[src/rtl/led_pkg.sv]
// Shared types and default 48 MHz timing for the WS2812-style LED stream driver.
// Defining LED_BRIGHTNESS_EN adds the per-channel brightness scaling helper.
package led_pkg;

    typedef enum logic [2:0] {
        IDLE,
        FETCH,
        LOAD,
        SEND,
        LATCH
    } led_state_t;

    typedef logic [23:0] pixel_t;

    localparam int DEF_NUM_LEDS  = 144;
    localparam int DEF_T0H_CYC   = 19;
    localparam int DEF_T1H_CYC   = 38;
    localparam int DEF_TBIT_CYC  = 60;
    localparam int DEF_LATCH_CYC = 14400;

`ifdef LED_BRIGHTNESS_EN
    // (c * (b + 1)) >> 8 per channel, so b = 255 leaves the colour untouched.
    function automatic pixel_t scale_pixel(input pixel_t p, input logic [7:0] b);
        logic [15:0] prod;
        pixel_t      res;
        res = '0;
        for (int ch = 0; ch < 3; ch++) begin
            prod = 16'(p[ch*8 +: 8]) * 16'({1'b0, b} + 9'd1);
            res[ch*8 +: 8] = prod[15:8];
        end
        return res;
    endfunction
`endif

endpackage

[src/rtl/led_bit_tx.sv]
// Single-bit NRZ waveform generator: high for T0H/T1H cycles, low for the rest of TBIT.
// bit_start on the bit_done cycle chains bits with no idle gap.
module led_bit_tx
    import led_pkg::*;
#(
    parameter int T0H_CYC  = DEF_T0H_CYC,
    parameter int T1H_CYC  = DEF_T1H_CYC,
    parameter int TBIT_CYC = DEF_TBIT_CYC
) (
    input  logic clk,
    input  logic reset,
    input  logic bit_val,
    input  logic bit_start,
    output logic line,
    output logic bit_done
);

    localparam int CW = (TBIT_CYC > 1) ? $clog2(TBIT_CYC) : 1;

    logic [CW-1:0] r_cnt;
    logic          r_active;
    logic          r_bit;
    logic          r_line;
    logic [CW-1:0] w_high;

    assign w_high   = r_bit ? CW'(T1H_CYC) : CW'(T0H_CYC);
    assign bit_done = r_active && (r_cnt == CW'(TBIT_CYC - 1));
    assign line     = r_line;

    // line is registered from the next count so the LED pin never glitches.
    always_ff @(posedge clk or posedge reset) begin
        if (reset) begin
            r_cnt    <= '0;
            r_active <= 1'b0;
            r_bit    <= 1'b0;
            r_line   <= 1'b0;
        end else if (bit_start) begin
            r_cnt    <= '0;
            r_active <= 1'b1;
            r_bit    <= bit_val;
            r_line   <= 1'b1;
        end else if (bit_done) begin
            r_cnt    <= '0;
            r_active <= 1'b0;
            r_line   <= 1'b0;
        end else if (r_active) begin
            r_cnt  <= r_cnt + 1'b1;
            r_line <= (r_cnt + 1'b1) < w_high;
        end
    end

endmodule

[src/rtl/led_stream_driver.sv]
// Streams NUM_LEDS 24-bit {G,R,B} pixels from a synchronous RAM onto a WS2812-style line.
// Optional LED_BRIGHTNESS_EN adds a brightness input that scales every channel.
module led_stream_driver
    import led_pkg::*;
#(
    parameter int NUM_LEDS  = DEF_NUM_LEDS,
    parameter int T0H_CYC   = DEF_T0H_CYC,
    parameter int T1H_CYC   = DEF_T1H_CYC,
    parameter int TBIT_CYC  = DEF_TBIT_CYC,
    parameter int LATCH_CYC = DEF_LATCH_CYC,
    localparam int AW       = (NUM_LEDS > 1) ? $clog2(NUM_LEDS) : 1
) (
    input  logic          clk,
    input  logic          reset,
    input  logic          start,
    output logic [AW-1:0] pix_addr,
    output logic          pix_req,
    input  logic [23:0]   pix_data,
`ifdef LED_BRIGHTNESS_EN
    input  logic [7:0]    brightness,
`endif
    output logic          busy,
    output logic          done,
    output logic          to_light
);

    localparam int LW = $clog2(LATCH_CYC + 1);

    led_state_t    r_state;
    led_state_t    w_state_next;
    pixel_t        r_shift;
    pixel_t        r_prefetch;
    pixel_t        w_pix;
    logic [4:0]    r_bit_idx;
    logic [AW-1:0] r_pix_idx;
    logic [AW-1:0] r_addr;
    logic          r_pf_req;
    logic          r_pf_cap;
    logic [LW-1:0] r_latch_cnt;
    logic          w_bit_start;
    logic          w_bit_val;
    logic          w_bit_done;
    logic          w_line;
    logic          w_last_bit;
    logic          w_last_pix;
    logic          w_latch_end;

`ifdef LED_BRIGHTNESS_EN
    assign w_pix = scale_pixel(pix_data, brightness);
`else
    assign w_pix = pix_data;
`endif

    assign w_last_bit  = (r_bit_idx == 5'd23);
    assign w_last_pix  = (r_pix_idx == AW'(NUM_LEDS - 1));
    assign w_latch_end = (r_latch_cnt == LW'(LATCH_CYC - 1));

    assign busy     = (r_state != IDLE);
    assign pix_req  = (r_state == FETCH) | r_pf_req;
    assign pix_addr = r_addr;
    assign to_light = w_line;

    always_ff @(posedge clk or posedge reset) begin
        if (reset) begin
            r_state <= IDLE;
        end else begin
            r_state <= w_state_next;
        end
    end

    always_comb begin
        w_state_next = r_state;
        w_bit_start  = 1'b0;
        w_bit_val    = 1'b0;
        done         = 1'b0;
        case (r_state)
            IDLE: begin
                if (start) begin
                    w_state_next = FETCH;
                end
            end
            FETCH: begin
                w_state_next = LOAD;
            end
            LOAD: begin
                w_state_next = SEND;
                w_bit_start  = 1'b1;
                w_bit_val    = w_pix[23];
            end
            SEND: begin
                if (w_bit_done) begin
                    if (!w_last_bit) begin
                        w_bit_start = 1'b1;
                        w_bit_val   = r_shift[22];
                    end else if (!w_last_pix) begin
                        w_bit_start = 1'b1;
                        w_bit_val   = r_prefetch[23];
                    end else begin
                        w_state_next = LATCH;
                    end
                end
            end
            LATCH: begin
                if (w_latch_end) begin
                    w_state_next = IDLE;
                    done         = 1'b1;
                end
            end
            default: begin
                w_state_next = IDLE;
            end
        endcase
    end

    // Next pixel is requested on the first cycle of bit 0 so it is ready long before bit 23 ends.
    always_ff @(posedge clk or posedge reset) begin
        if (reset) begin
            r_shift     <= '0;
            r_prefetch  <= '0;
            r_bit_idx   <= '0;
            r_pix_idx   <= '0;
            r_addr      <= '0;
            r_pf_req    <= 1'b0;
            r_pf_cap    <= 1'b0;
            r_latch_cnt <= '0;
        end else begin
            r_pf_req <= 1'b0;
            r_pf_cap <= r_pf_req;
            if (r_pf_cap) begin
                r_prefetch <= w_pix;
            end
            case (r_state)
                IDLE: begin
                    r_latch_cnt <= '0;
                    if (start) begin
                        r_addr    <= '0;
                        r_pix_idx <= '0;
                        r_bit_idx <= '0;
                    end
                end
                LOAD: begin
                    r_shift   <= w_pix;
                    r_bit_idx <= '0;
                    r_pix_idx <= '0;
                    if (NUM_LEDS > 1) begin
                        r_pf_req <= 1'b1;
                        r_addr   <= r_addr + 1'b1;
                    end
                end
                SEND: begin
                    if (w_bit_done) begin
                        if (!w_last_bit) begin
                            r_shift   <= r_shift << 1;
                            r_bit_idx <= r_bit_idx + 5'd1;
                        end else if (!w_last_pix) begin
                            r_shift   <= r_prefetch;
                            r_bit_idx <= '0;
                            r_pix_idx <= r_pix_idx + 1'b1;
                            if (int'(r_pix_idx) + 2 < NUM_LEDS) begin
                                r_pf_req <= 1'b1;
                                r_addr   <= r_addr + 1'b1;
                            end
                        end
                    end
                end
                LATCH: begin
                    r_latch_cnt <= w_latch_end ? '0 : r_latch_cnt + 1'b1;
                end
                default: begin
                    r_latch_cnt <= '0;
                end
            endcase
        end
    end

    led_bit_tx #(
        .T0H_CYC  (T0H_CYC),
        .T1H_CYC  (T1H_CYC),
        .TBIT_CYC (TBIT_CYC)
    ) u_bit_tx (
        .clk       (clk),
        .reset     (reset),
        .bit_val   (w_bit_val),
        .bit_start (w_bit_start),
        .line      (w_line),
        .bit_done  (w_bit_done)
    );

endmodule

[config.mk]
export PLATFORM = ihp-sg13g2
export DESIGN_NAME = led_stream_driver
export DESIGN_NICKNAME = d
export VERILOG_FILES = /design/src/rtl/led_pkg.sv /design/src/rtl/led_bit_tx.sv /design/src/rtl/led_stream_driver.sv
export SDC_FILE = /design/constraint.sdc
export NUM_CORES = 1
export LEC_CHECK = 0
export CAP_MARGIN = 10
export CORE_MARGIN = 22
export CORE_UTILIZATION = 43
export CTS_CLUSTER_DIAMETER = 200
export DETAILED_ROUTE_END_ITERATION = 16
export DONT_BUFFER_PORTS = 1
export PLACE_DENSITY = 0.73
export SYNTH_ARGS = -nofsm -noshare
export SYNTH_HDL_FRONTEND = slang
export SYNTH_SLANG_ARGS = --single-unit
[constraint.sdc]
create_clock -name clk -period 1.99 [get_ports clk]
set_input_delay 0.199 -clock clk [delete_from_list [all_inputs] [get_ports clk]]
set_output_delay 0.199 -clock clk [all_outputs]
set_load 0.1 [all_outputs]
**After elaboration in Yosys (flattened, before gate mapping)**

Cells that the tools add are included.

- Multiplexer cells: 51
- $lt $le $gt $ge: 2
- Bitwise gates (word level): 1
- $add $sub $neg: 6
- Reduce and logical (&&, ||, !) cells: 13
- Equal/unequal tests: 16

Operators with widths:

| cell | count |
|---|---|
| $mux W23 | 3 |
| $mux W8 | 8 |
| $pmux W8 S3 | 2 |
| $pmux W23 S2 | 1 |
| $pmux W14 S2 | 1 |
| $mux W6 | 4 |
| $mux W5 | 4 |
| $mux W1 | 17 |
| $add A8 B1 Y8 const B | 2 |
| $mux W3 | 5 |
| $pmux W3 S5 | 1 |
| $pmux W5 S3 | 1 |
| $add A14 B1 Y14 const B | 1 |
| $eq A14 B14 Y1 const B | 1 |
| $mux W14 | 1 |
| $ne A2 B2 Y1 const B | 6 |
| $reduce_and A5 Y1 | 2 |
| $add A8 B2 Y9 const B | 1 |
| $lt A9 B8 Y1 const B | 1 |
| $reduce_bool A3 Y1 | 3 |
| $eq A8 B8 Y1 const B | 1 |
| $add A6 B1 Y6 const B | 1 |
| $eq A3 B2 Y1 const B | 2 |
| $eq A6 B6 Y1 const B | 1 |
| other kinds (16) | 19 |

- Register bits: 96
- Logic and storage cells: 102
- Output and inout bits: 12

**Depth between registers and ports, before layout**

Gate-level depths: netlist (run 1).

- Word-level depth: 7
- Gate-level depth with buffers: 9
- Mapped depth without buffers: 6

**Cells and area by module**

A second synthesis (run 1) with hierarchy kept.

- Cell total of the unflattened synthesis: 500
- Area total of the unflattened synthesis: 9,376.6 um^2

Modules (own cells, without submodules):

| module | cells each | area an instance (um^2) | times used | seq. area each (um^2) |
|---|---|---|---|---|
| led_stream_driver | 446 | 8,505.7 | 1 | 4,262.0 |
| led_bit_tx | 54 | 870.9 | 1 | 440.9 |

**Least setup slack after synthesis (run 1)**

OpenSTA, ideal clock, no wires.

- Path type: register to output
- From: register r_latch_cnt[0]
- To: output done
- Arrival time: 1.557 ns
- Stages on the path, launching flop included: 5
- Path buffers: 1
- Data required time: 1.791 ns
- Setup slack: 0.234 ns
- Cells stage by stage: dfrbpq_1 and3_1 buf_1 nand3_1 nor3_1

- Longest elaborated chain between the ends: 3

RTL lines:

| element | RTL line | text |
|---|---|---|
| from (decl) | led_stream_driver.sv:39 | `logic [LW-1:0] r_latch_cnt;` |
| from (signal assigned) | led_stream_driver.sv:167 | `r_latch_cnt <= w_latch_end ? '0 : r_latch_cnt + 1'b1;` |
| $eq A14 B14 Y1 | led_stream_driver.sv:56 | `assign w_latch_end = (r_latch_cnt == LW'(LATCH_CYC - 1));` |
| $mux W1 | led_stream_driver.sv:104 | `if (w_latch_end) begin` |
| $mux W1 | led_stream_driver.sv:76 | `case (r_state)` |
| to (decl) | led_stream_driver.sv:23 | `output logic done,` |

No other way between the ends.

**Worst setup path in the final report (run 1)**

- From: register r_state[0]
- To: output done

- Longest elaborated chain between the ends: 2

RTL lines:

| element | RTL line | text |
|---|---|---|
| from (decl) | led_stream_driver.sv:29 | `led_state_t r_state;` |
| from (signal assigned) | led_stream_driver.sv:67 | `r_state <= w_state_next;` |
| $eq A3 B3 Y1 | led_stream_driver.sv:76 |  |
| $mux W1 | led_stream_driver.sv:76 |  |

No other way between the ends.

==> metrics.txt, run 1 <==
outcome complete, but fails checks; violated checks fanout limit; global route overflow 0; syn nets ~510; Longest Clk Path Bufs 2; clock latency on the worst-skew pair about 0.3 ns; I/O Buffers 0; Die Height approximately 190 um; Slowest-stage cell, CP buf_1; CP Capture Type output pin; initial core utilization a little over two fifths; Initial DRC Count 225; vias about 3500; tap cell count 0; number of library cell types mapped by synthesis 30; clock slew at reported path FFs about 0.03 ns; IO Count 39; Final Cycle Share between 80% and 90%; # nets final roughly 550; Yosys reg bits between 90 and 100; core area around 21000 sq um; Clock Skews 0.00780 ns; post-route ant nets 0; peak supply drop roughly 5800 uV; mapped cell area about 9000 sq um; crit path launch type flip-flop; HP Class in2reg; Post-Syn Area per Cell 18.9 sq um; Die ar. approximately 36000 sq um; Core Rows 38; Crit Path Max Fanout 6; post-route minimum period around 1.7 ns; ratio of cells with drive above 1 in the final layout around 4.4%; fill count around 1200; Max Slew Vio Count 0; Mapped Cells about 500; RSZ-0062 raised after global routing no; final worst slack approximately 0.28 ns; max_slew headroom 80.1%; CTS sink cnt 96; Setup TNS Final 0 ns; WL/cell 28.3 um; pins over their fanout limit 1; Max-cap violations 0; Synth warnings 1; Fin. Hold Viols 0; Post-Route WL around 15000 um; CTS Root Cell buf_8; htree depth 4; Via density between 6 and 7; first-pass GRT wire length roughly 24000 um; fmax just under 600 MHz; Post-CTS Resized 0; Final HPWL DP between 10000 and 15000 um; crit path kind reg2out; most frequent CP cell buf_1; setup violators final 0; critical path data required time between 1.5 and 2 ns; max incr delay on CP between 0.3 and 0.4 ns; Die W ~190 um; Critical Path AT between 1.5 and 2 ns; GRT Total Usage under 10%; GPL Wtd Cong approximately 0.51; antenna cell count 0; Finished Core Util a little under half; PwrDens ~740 nW/um^2; post-synthesis sequential area ratio 51.2%; CTS tree built; Layout area overhead 8.06%; Slew @ Worst Pin between 0.4 and 0.5 ns; residual DRC count 0; DP Worst Slack approximately 0.31 ns; initial antenna violation count 0; CTS Buf Count 17; vias in the first global route about 3600; Pre-Repair DR Iteration Count 4; Final Power 7.35 mW; largest net degree at the start of global routing 17; Leak between 700 and 800 nW; crit path cell chain buf_1 -> nor2_1 -> nand2_1 -> nor3_1 -> buf_1
[cell usage after synthesis]
master / n / area share [%]
dfrbpq_1: 96 / 51
mux2_1: 90 / 18
nor2_1: 38 / 3.0
o21ai_1: 36 / 3.6
nand2_1: 32 / 2.5
a21oi_1: 24 / 2.4
buf_1: 21 / 1.7
nand3_1: 19 / 1.9
inv_1: 17 / 1.0
and2_1: 10 / 0.99
xnor2_1: 10 / 1.6
xor2_1: 10 / 1.6
nand2b_1: 9 / 0.89
nor3_1: 9 / 0.89
nor4_1: 9 / 1.1
buf_2: 6 / 0.59
buf_8: 6 / 1.5
nand4_1: 6 / 0.71
nor2b_1: 6 / 0.59
a21o_1: 5 / 0.69
a22oi_1: 4 / 0.47
and3_1: 4 / 0.55
and4_1: 4 / 0.63
buf_4: 3 / 0.47
nand3b_1: 3 / 0.42
or2_1: 3 / 0.30
a21oi_2: 2 / 0.32
a221oi_1: 2 / 0.32
nor2b_2: 1 / 0.14
nor4_2: 1 / 0.24
[report_power, final]
group	internal, mW	switching, mW
logic	0.925	0.900
clock network	1.20	0.551
registers	3.51	0.264
total	5.63	1.71
[timing repair]
action / CTS / global route
setup buffers: 0 / 0
hold endpoints to repair: 0 / 1
hold buffers: 0 / 1
[metrics by stage]
step,std cells,area [sq um],hold slack (ns)
6_report,518,9920,0.0312
5_1_grt,518,9920,0.00108
4_1_cts,517,9900,0.00975
3_5_place_dp,500,9160,0.220
3_3_place_gp,500,9160,0.214
2_1_floorplan,486,9180,0.192
[state kept, by name, summed over array words and instances (netlist names)]
| name | cells |
|---|---|
| r_shift | 23 |
| r_pf_cap | 1 |
| r_state | 3 |
| u_bit_tx.r_active | 1 |
| r_pix_idx | 8 |
| u_bit_tx.line | 1 |
| r_prefetch | 24 |
| u_bit_tx.r_cnt | 6 |
| r_bit_idx | 5 |
| r_pf_req | 1 |
| r_latch_cnt | 14 |
| pix_addr | 8 |
| u_bit_tx.r_bit | 1 |
[kinds of logic after synthesis]
logic type                count (synthesis)  synth area share [%]
and+or+nand+nor                         154                  14.8
DFF                                      96                  51.2
muxes                                    90                  17.8
AOI/OAI and AO/OA                        73                  7.73
buffers and inverters                    53                  5.28
xor gates and xnor gates                 20                  3.16
[worst max-delay path, delay by kind of cell, from the launching register on]
family,cells,cell delay (ns)
buf+inv,2,0.52
flops,1,0.22
simple gates,3,0.48
[placed cells by master (no fill, tap or decap)]
master / Yosys / routed
dfrbpq_1: 96 / 96
mux2_1: 90 / 90
buf_1: 21 / 49
nor2_1: 38 / 38
o21ai_1: 36 / 36
nand2_1: 32 / 32
a21oi_1: 24 / 24
nand3_1: 19 / 19
inv_1: 17 / 16
buf_16: 0 / 16
and2_1: 10 / 10
xnor2_1: 10 / 10
xor2_1: 10 / 10
nor4_1: 9 / 9
nor3_1: 9 / 9
nand2b_1: 9 / 9
nor2b_1: 6 / 6
nand4_1: 6 / 6
a21o_1: 5 / 5
and3_1: 4 / 4
and4_1: 4 / 4
a22oi_1: 4 / 4
or2_1: 3 / 3
nand3b_1: 3 / 3
a21oi_2: 2 / 2
a221oi_1: 2 / 2
nor2b_2: 1 / 1
nor4_2: 1 / 1
inv_2: 0 / 1
buf_8: 6 / 1
dlygate4sd3_1: 0 / 1
buf_2: 6 / 1
[cell type report]
class	instances	area [sq um]	area share [%]
clock buffer	17	749	7.55
inverter	17	94.3	0.951
multi-input combinational	337	3990	40.3
sequential	96	4700	47.4
timing repair buffer	51	381	3.84
[metal layers]
| metal | wire length [um] | track usage [%] | share of wire (%) |
|---|---|---|---|
| Metal4 | 264 | 0 | 1.8 |
| Metal5 | 2 | 0 | 0.014 |
| Metal3 | 6370 | 9.02 | 43 |
| Metal2 | 8020 | 14.5 | 55 |
[worst paths after layout]
kind                                                from                         end  slack, ns  cells after the start
max                               r_state[0]$_DFFE_PP0P_                        done       0.28                      5
min                                         pix_data[20]  r_prefetch[20]$_DFFE_PP0P_       0.03                      1
max reg2reg                u_bit_tx.r_cnt[3]$_DFFE_PP0P_     pix_addr[7]$_DFFE_PP0P_       0.31                      6
min reg2reg                           r_pf_req$_DFF_PP0_          r_pf_cap$_DFF_PP0_       0.24                      0
max in group asynchronous                          reset   r_prefetch[3]$_DFFE_PP0P_       1.22                      4
min in group asynchronous                          reset  r_prefetch[22]$_DFFE_PP0P_       0.08                      1
(Power assumes the default switching activity.)
==> inputs of run 2 (changes only) <==
PLACE_DENSITY = 0.71   (was 0.73)
clock period = 1.6 ns   (was 1.99 ns; I/O delays follow)
==> run 2 against run 1 <==
The run still ends with fanout limit unresolved. Die area stayed put. Clock-buffer cell count unchanged. Largest cell class unchanged. Clock power is 25% higher. Power grew 27%. Critical path type unchanged. First-iteration DRC count rose by 15%.
==> metrics.txt, run 2 (synthesized netlist as in run 1, its figures left out) <==
pins over their fanout limit 1; reg2reg end pix_addr[3]$_DFFE_PP0P_; Leak between 700 and 800 nW; violated checks fanout limit; Hold Slack between 0.06 and 0.07 ns; Slowest-stage cell, CP dfrbpq_1; Die Height between 150 and 200 um; Critical Path AT 1.31 ns; IO Count 39; crit path launch type flip-flop; GRT Total Usage approximately 6.1%; DR WL Metal4 between 200 and 300 um; WL/cell 27.9 um; vias ~3700; Clock Skews 0.0298 ns; Die ar. approximately 36000 sq um; Largest regs r_prefetch (24), r_shift (23), r_latch_cnt (14); clock power share 23.4%; commonest non-fill, non-tap cell in the layout dfrbpq_1; Core Rows 38; setup violators final 0; # nets final 588; Setup TNS Final 0 ns; Initial DRC Count 259; Fin. Hold Viols 0; ratio of cells with drive above 1 in the final layout 6.62%; clock slew at reported path FFs about 0.030 ns; CTS sink cnt 96; CTS tree built; critical path depth 5; Crit Path Max Fanout 6; critical path's top delay family simple AND/OR/NAND/NOR gates; max_slew headroom roughly four fifths; Critical path buffers and inverters 2; critical path data required time 1.44 ns; Final Cycle Share around 92%; Slew @ Worst Pin roughly 0.46 ns; post-route ant nets 0; antenna cell count 0; RSZ-0062 raised after global routing no; gr busiest metal Metal2; Metal3 Resource Use GR between 9 and 10%; CTS Root Cell buf_8; Max-cap violations 0; initial antenna violation count 0; initial core utilization about 44%; peak supply drop around 6000 uV; Layout area overhead 14.9%; max reg flops 24; CP startpoint r_latch_cnt[0]$_DFFE_PP0N_; r2r startpoint u_bit_tx.r_cnt[4]$_DFFE_PP0P_; end point of the critical path done; CP Capture Type output pin; global routing Metal2 resource utilization 15.8%; Metal4 Usage GRT less than 1%; Metal3 WL post-DR ~7000 um; hold depth 2; htree depth 4; clock latency on the worst-skew pair 0.31 ns; DRT Metal2 WL about 8500 um; HP Class in2reg; Longest Clk Path Bufs 2; PwrDens 887 nW/um^2; largest net degree at the start of global routing 17; outcome complete, but fails checks; Via density about 6.6; crit path kind reg2out; combinational cell fraction of total power 26.3%; Setup Fix Bufs, Post-CTS 0; vias in the first global route ~3800; Die W around 190 um; CTS Buf Count 17; first-pass GRT wire length around 25000 um; Reg2Reg Setup Slack around 0.17 ns; Final HPWL DP approximately 11000 um; Pint approximately 7.2 mW; tap cell count 0; Post-Route WL between 15000 and 20000 um; I/O Buffers 0; post-route cell area 10500 sq um; fmax 682 MHz; most flop-heavy register r_prefetch; residual DRC count 0; GPL Wtd Cong roughly 0.51; post-route minimum period 1.47 ns; max incr delay on CP 0.23 ns; Max Slew Vio Count 0; Sw Ratio between 20% and 30%; Placed Area 9380 sq um; Pre-Repair DR Iteration Count 4; switching pwr about 2.2 mW; worst r2r path cells 7; core area 21000 sq um; Sequential Power Share between 50% and 60%; most frequent cells in the layout 96 x dfrbpq_1, 90 x mux2_1, 55 x buf_1; global route overflow 0; crit path cell chain and3_1 -> nand3_1 -> buf_1 -> nor3_2 -> buf_4
run 2: worst min-delay path by stage:
stage | slack, ns | startpoint | endpoint
2_1_floorplan | 0.19 | r_pf_req$_DFF_PP0_ | r_pf_cap$_DFF_PP0_
6_report | 0.07 | pix_data[8] | r_shift[8]$_DFFE_PP0P_
3_5_place_dp | 0.21 | r_pf_req$_DFF_PP0_ | r_pf_cap$_DFF_PP0_
3_3_place_gp | 0.22 | r_pf_req$_DFF_PP0_ | r_pf_cap$_DFF_PP0_
5_1_grt | 0.005 | reset | r_shift[13]$_DFFE_PP0P_
4_1_cts | 0.01 | pix_data[0] | r_shift[0]$_DFFE_PP0P_
run 2: through the flow:
stage	cells	worst slack (ns)	total power, mW	utilization [%]
2_1_floorplan	486	0.274	6.60	-
3_3_place_gp	517	0.172	7.04	44.7
3_5_place_dp	517	0.126	7.12	44.7
4_1_cts	558	0.0648	9.39	50.2
5_1_grt	559	0.00133	9.75	50.3
6_report	559	0.133	9.35	50.3
run 2: routing by layer:
layer,part of all wire (%),vias to the layer above
Metal1,-,1910
Metal2,55,1714
Metal3,44,56
Metal4,1.7,0
Metal5,0,-
run 2: area by class of cell:
cell class / count / area [sq um]
Multi-Input combinational cell: 337 / 4000
Sequential cell: 96 / 4700
Fill cell: 1118 / 10400
Clock buffer: 17 / 749
Inverter: 17 / 94.3
Timing Repair Buffer: 92 / 994
run 2: repair_timing:
action | in CTS | in global routing
hold endpoints to repair | 25 | 1
gates resized for setup | 0 | 4
hold buffers | 24 | 1
endpoints found under the setup margin | 0 | 7
run 2: power groups by stage:
stage	clock network, mW	registers (mW)	logic (mW)
after floorplan	0	4.74	1.86
after global placement	0	4.70	2.35
after detailed placement	0	4.73	2.39
after CTS	2.22	4.71	2.47
after global routing	2.32	4.77	2.66
final	2.19	4.71	2.46
==> inputs of run 3 (changes only) <==
CORE_UTILIZATION = 33   (was 43)
PLACE_DENSITY = 0.59   (was 0.71)
==> run 3 against run 2 <==
The run still ends with fanout limit unresolved. Largest cell class unchanged. First-iteration DRC count down 22%. Power down 1.2%. Highest routed layer unchanged. Sequential share of layout area up 0.20 points. Sequential power about the same.
==> metrics.txt, run 3 (synthesized netlist as in run 1, its figures left out) <==
outcome complete, but fails checks; violated checks fanout limit; post-route cell area between 10000 and 15000 sq um; most frequent cells in the layout 96 x dfrbpq_1, 90 x mux2_1, 68 x buf_1; Max-cap violations 0; IO Count 39; Layout area overhead 14.3%; post-route minimum period 1.47 ns; final worst slack 0.129 ns; residual DRC count 0; # nets final between 500 and 600; CTS tree built; DP Worst Slack 0.106 ns; Pre-Repair DR Iteration Count 4; Post-Route WL ~16000 um; DRT Metal2 WL 8590 um; CTS Root Cell buf_8; HP Class in2reg; Slew @ Worst Pin 0.454 ns; Hold Slack 0.0332 ns; Crit Path Max Fanout 6; GPL Wtd Cong 0.501; Final HPWL DP ~12000 um; clock latency on the worst-skew pair approximately 0.31 ns; htree depth 4; CP Capture Type output pin; Max Slew Vio Count 0; vias between 3000 and 4000; tap cell count 0; max reg flops 24; initial core utilization about a third; clock power share 23.7%; DR WL Metal4 around 130 um; pins over their fanout limit 1; Longest Clk Path Bufs 2; largest net degree at the start of global routing 17; CTS Buf Count 17; global route overflow 0; RSZ-0062 raised after global routing no; Die W about 210 um; multi-input logic area between 4000 and 5000 sq um; setup violators final 0; cell count after placement 523; Setup Fix Bufs, Post-CTS 0; Sw Ratio about a quarter; post-route ant nets 0; fmax between 600 and 700 MHz; Clock Skews between 0.015 and 0.02 ns; clock slew at reported path FFs 0.03 ns; Initial DRC Count about 200; Leak approximately 1100 nW; Pint approximately 7.1 mW; Setup TNS Final 0 ns; PwrDens 881 nW/um^2; Largest regs r_prefetch (24), r_shift (23), r_latch_cnt (14); peak supply drop ~33000 uV; Final Power between 9 and 10 mW; GRT Total Usage between 4 and 5%; Sequential Power Share 50.7%; Die ar. between 40000 and 50000 sq um; WL/cell 28.3 um; Via density 6.51; Finished Core Util 38.8%; switching pwr ~2.2 mW; Placed Area ~9300 sq um; crit path kind reg2out; fin cells 564; FF/Latch Area around 4700 sq um; core area about 27000 sq um; I/O Buffers 0; combinational cell fraction of total power between 20 and 30%; antenna cell count 0; initial antenna violation count 0; Metal3 WL post-DR 7260 um; Fin. Hold Viols 0; Core Rows 43; most flop-heavy register r_prefetch; Critical Path AT roughly 1.3 ns; critical path data required time ~1.4 ns; CTS sink cnt 96; max_slew headroom about four fifths; crit path launch type flip-flop; vias in the first global route between 3000 and 4000; commonest non-fill, non-tap cell in the layout dfrbpq_1; first-pass GRT wire length approximately 26000 um; ratio of cells with drive above 1 in the final layout between 5 and 6%; fill count 1641; Die Height around 210 um; Final Cycle Share 92.0%
==> run 3: power groups by stage <==
stage / Combinational, mW / Sequential, mW / Clock (mW)
final: 2.37 / 4.68 / 2.19
after global routing: 2.59 / 4.75 / 2.33
after detailed placement: 2.31 / 4.72 / 0
after floorplan: 1.86 / 4.74 / 0
after CTS: 2.37 / 4.69 / 2.23
after global placement: 2.27 / 4.71 / 0
==> run 3: layout make-up <==
| cell class | count | area share (%) |
|---|---|---|
| clock buffer | 17 | 7.14 |
| sequential | 96 | 44.8 |
| timing repair buffer | 97 | 9.00 |
| inverter | 17 | 0.899 |
| multi-input combinational | 337 | 38.2 |
==> run 3: worst paths after layout <==
| kind | from | endpoint | slack (ns) | cells after the start |
|---|---|---|---|---|
| min in group asynchronous | reset | r_prefetch[14]$_DFFE_PP0P_ | 0.20 | 2 |
| hold / removal | pix_data[0] | r_shift[0]$_DFFE_PP0P_ | 0.03 | 2 |
| setup reg to reg | u_bit_tx.r_cnt[3]$_DFFE_PP0P_ | pix_addr[1]$_DFFE_PP0P_ | 0.17 | 8 |
| max in group asynchronous | reset | r_prefetch[9]$_DFFE_PP0P_ | 1.03 | 3 |
| hold reg to reg | r_pf_req$_DFF_PP0_ | r_pf_cap$_DFF_PP0_ | 0.21 | 0 |
| setup / recovery | r_latch_cnt[0]$_DFFE_PP0N_ | done | 0.13 | 5 |
==> run 3: critical path: stages (launching register included) <==
cell      delay [ns]
dfrbpq_1        0.23
and3_1          0.22
nand3_1         0.15
buf_1           0.13
nor3_2          0.13
buf_8           0.14
==> run 3: repair_timing <==
item,CTS,global route
setup endpoints to repair,0,12
hold endpoints to repair,25,0
gates resized for setup,0,8
hold buffers,24,0
==> run 3: per-layer routing <==
layer   track usage (%)  part of all wire [%]  up-vias
Metal3             8.11                    45       39
Metal2             12.3                    54     1712
Metal5                0                     0        -
Metal4                0                  0.83        0
Metal1                -                     -     1923
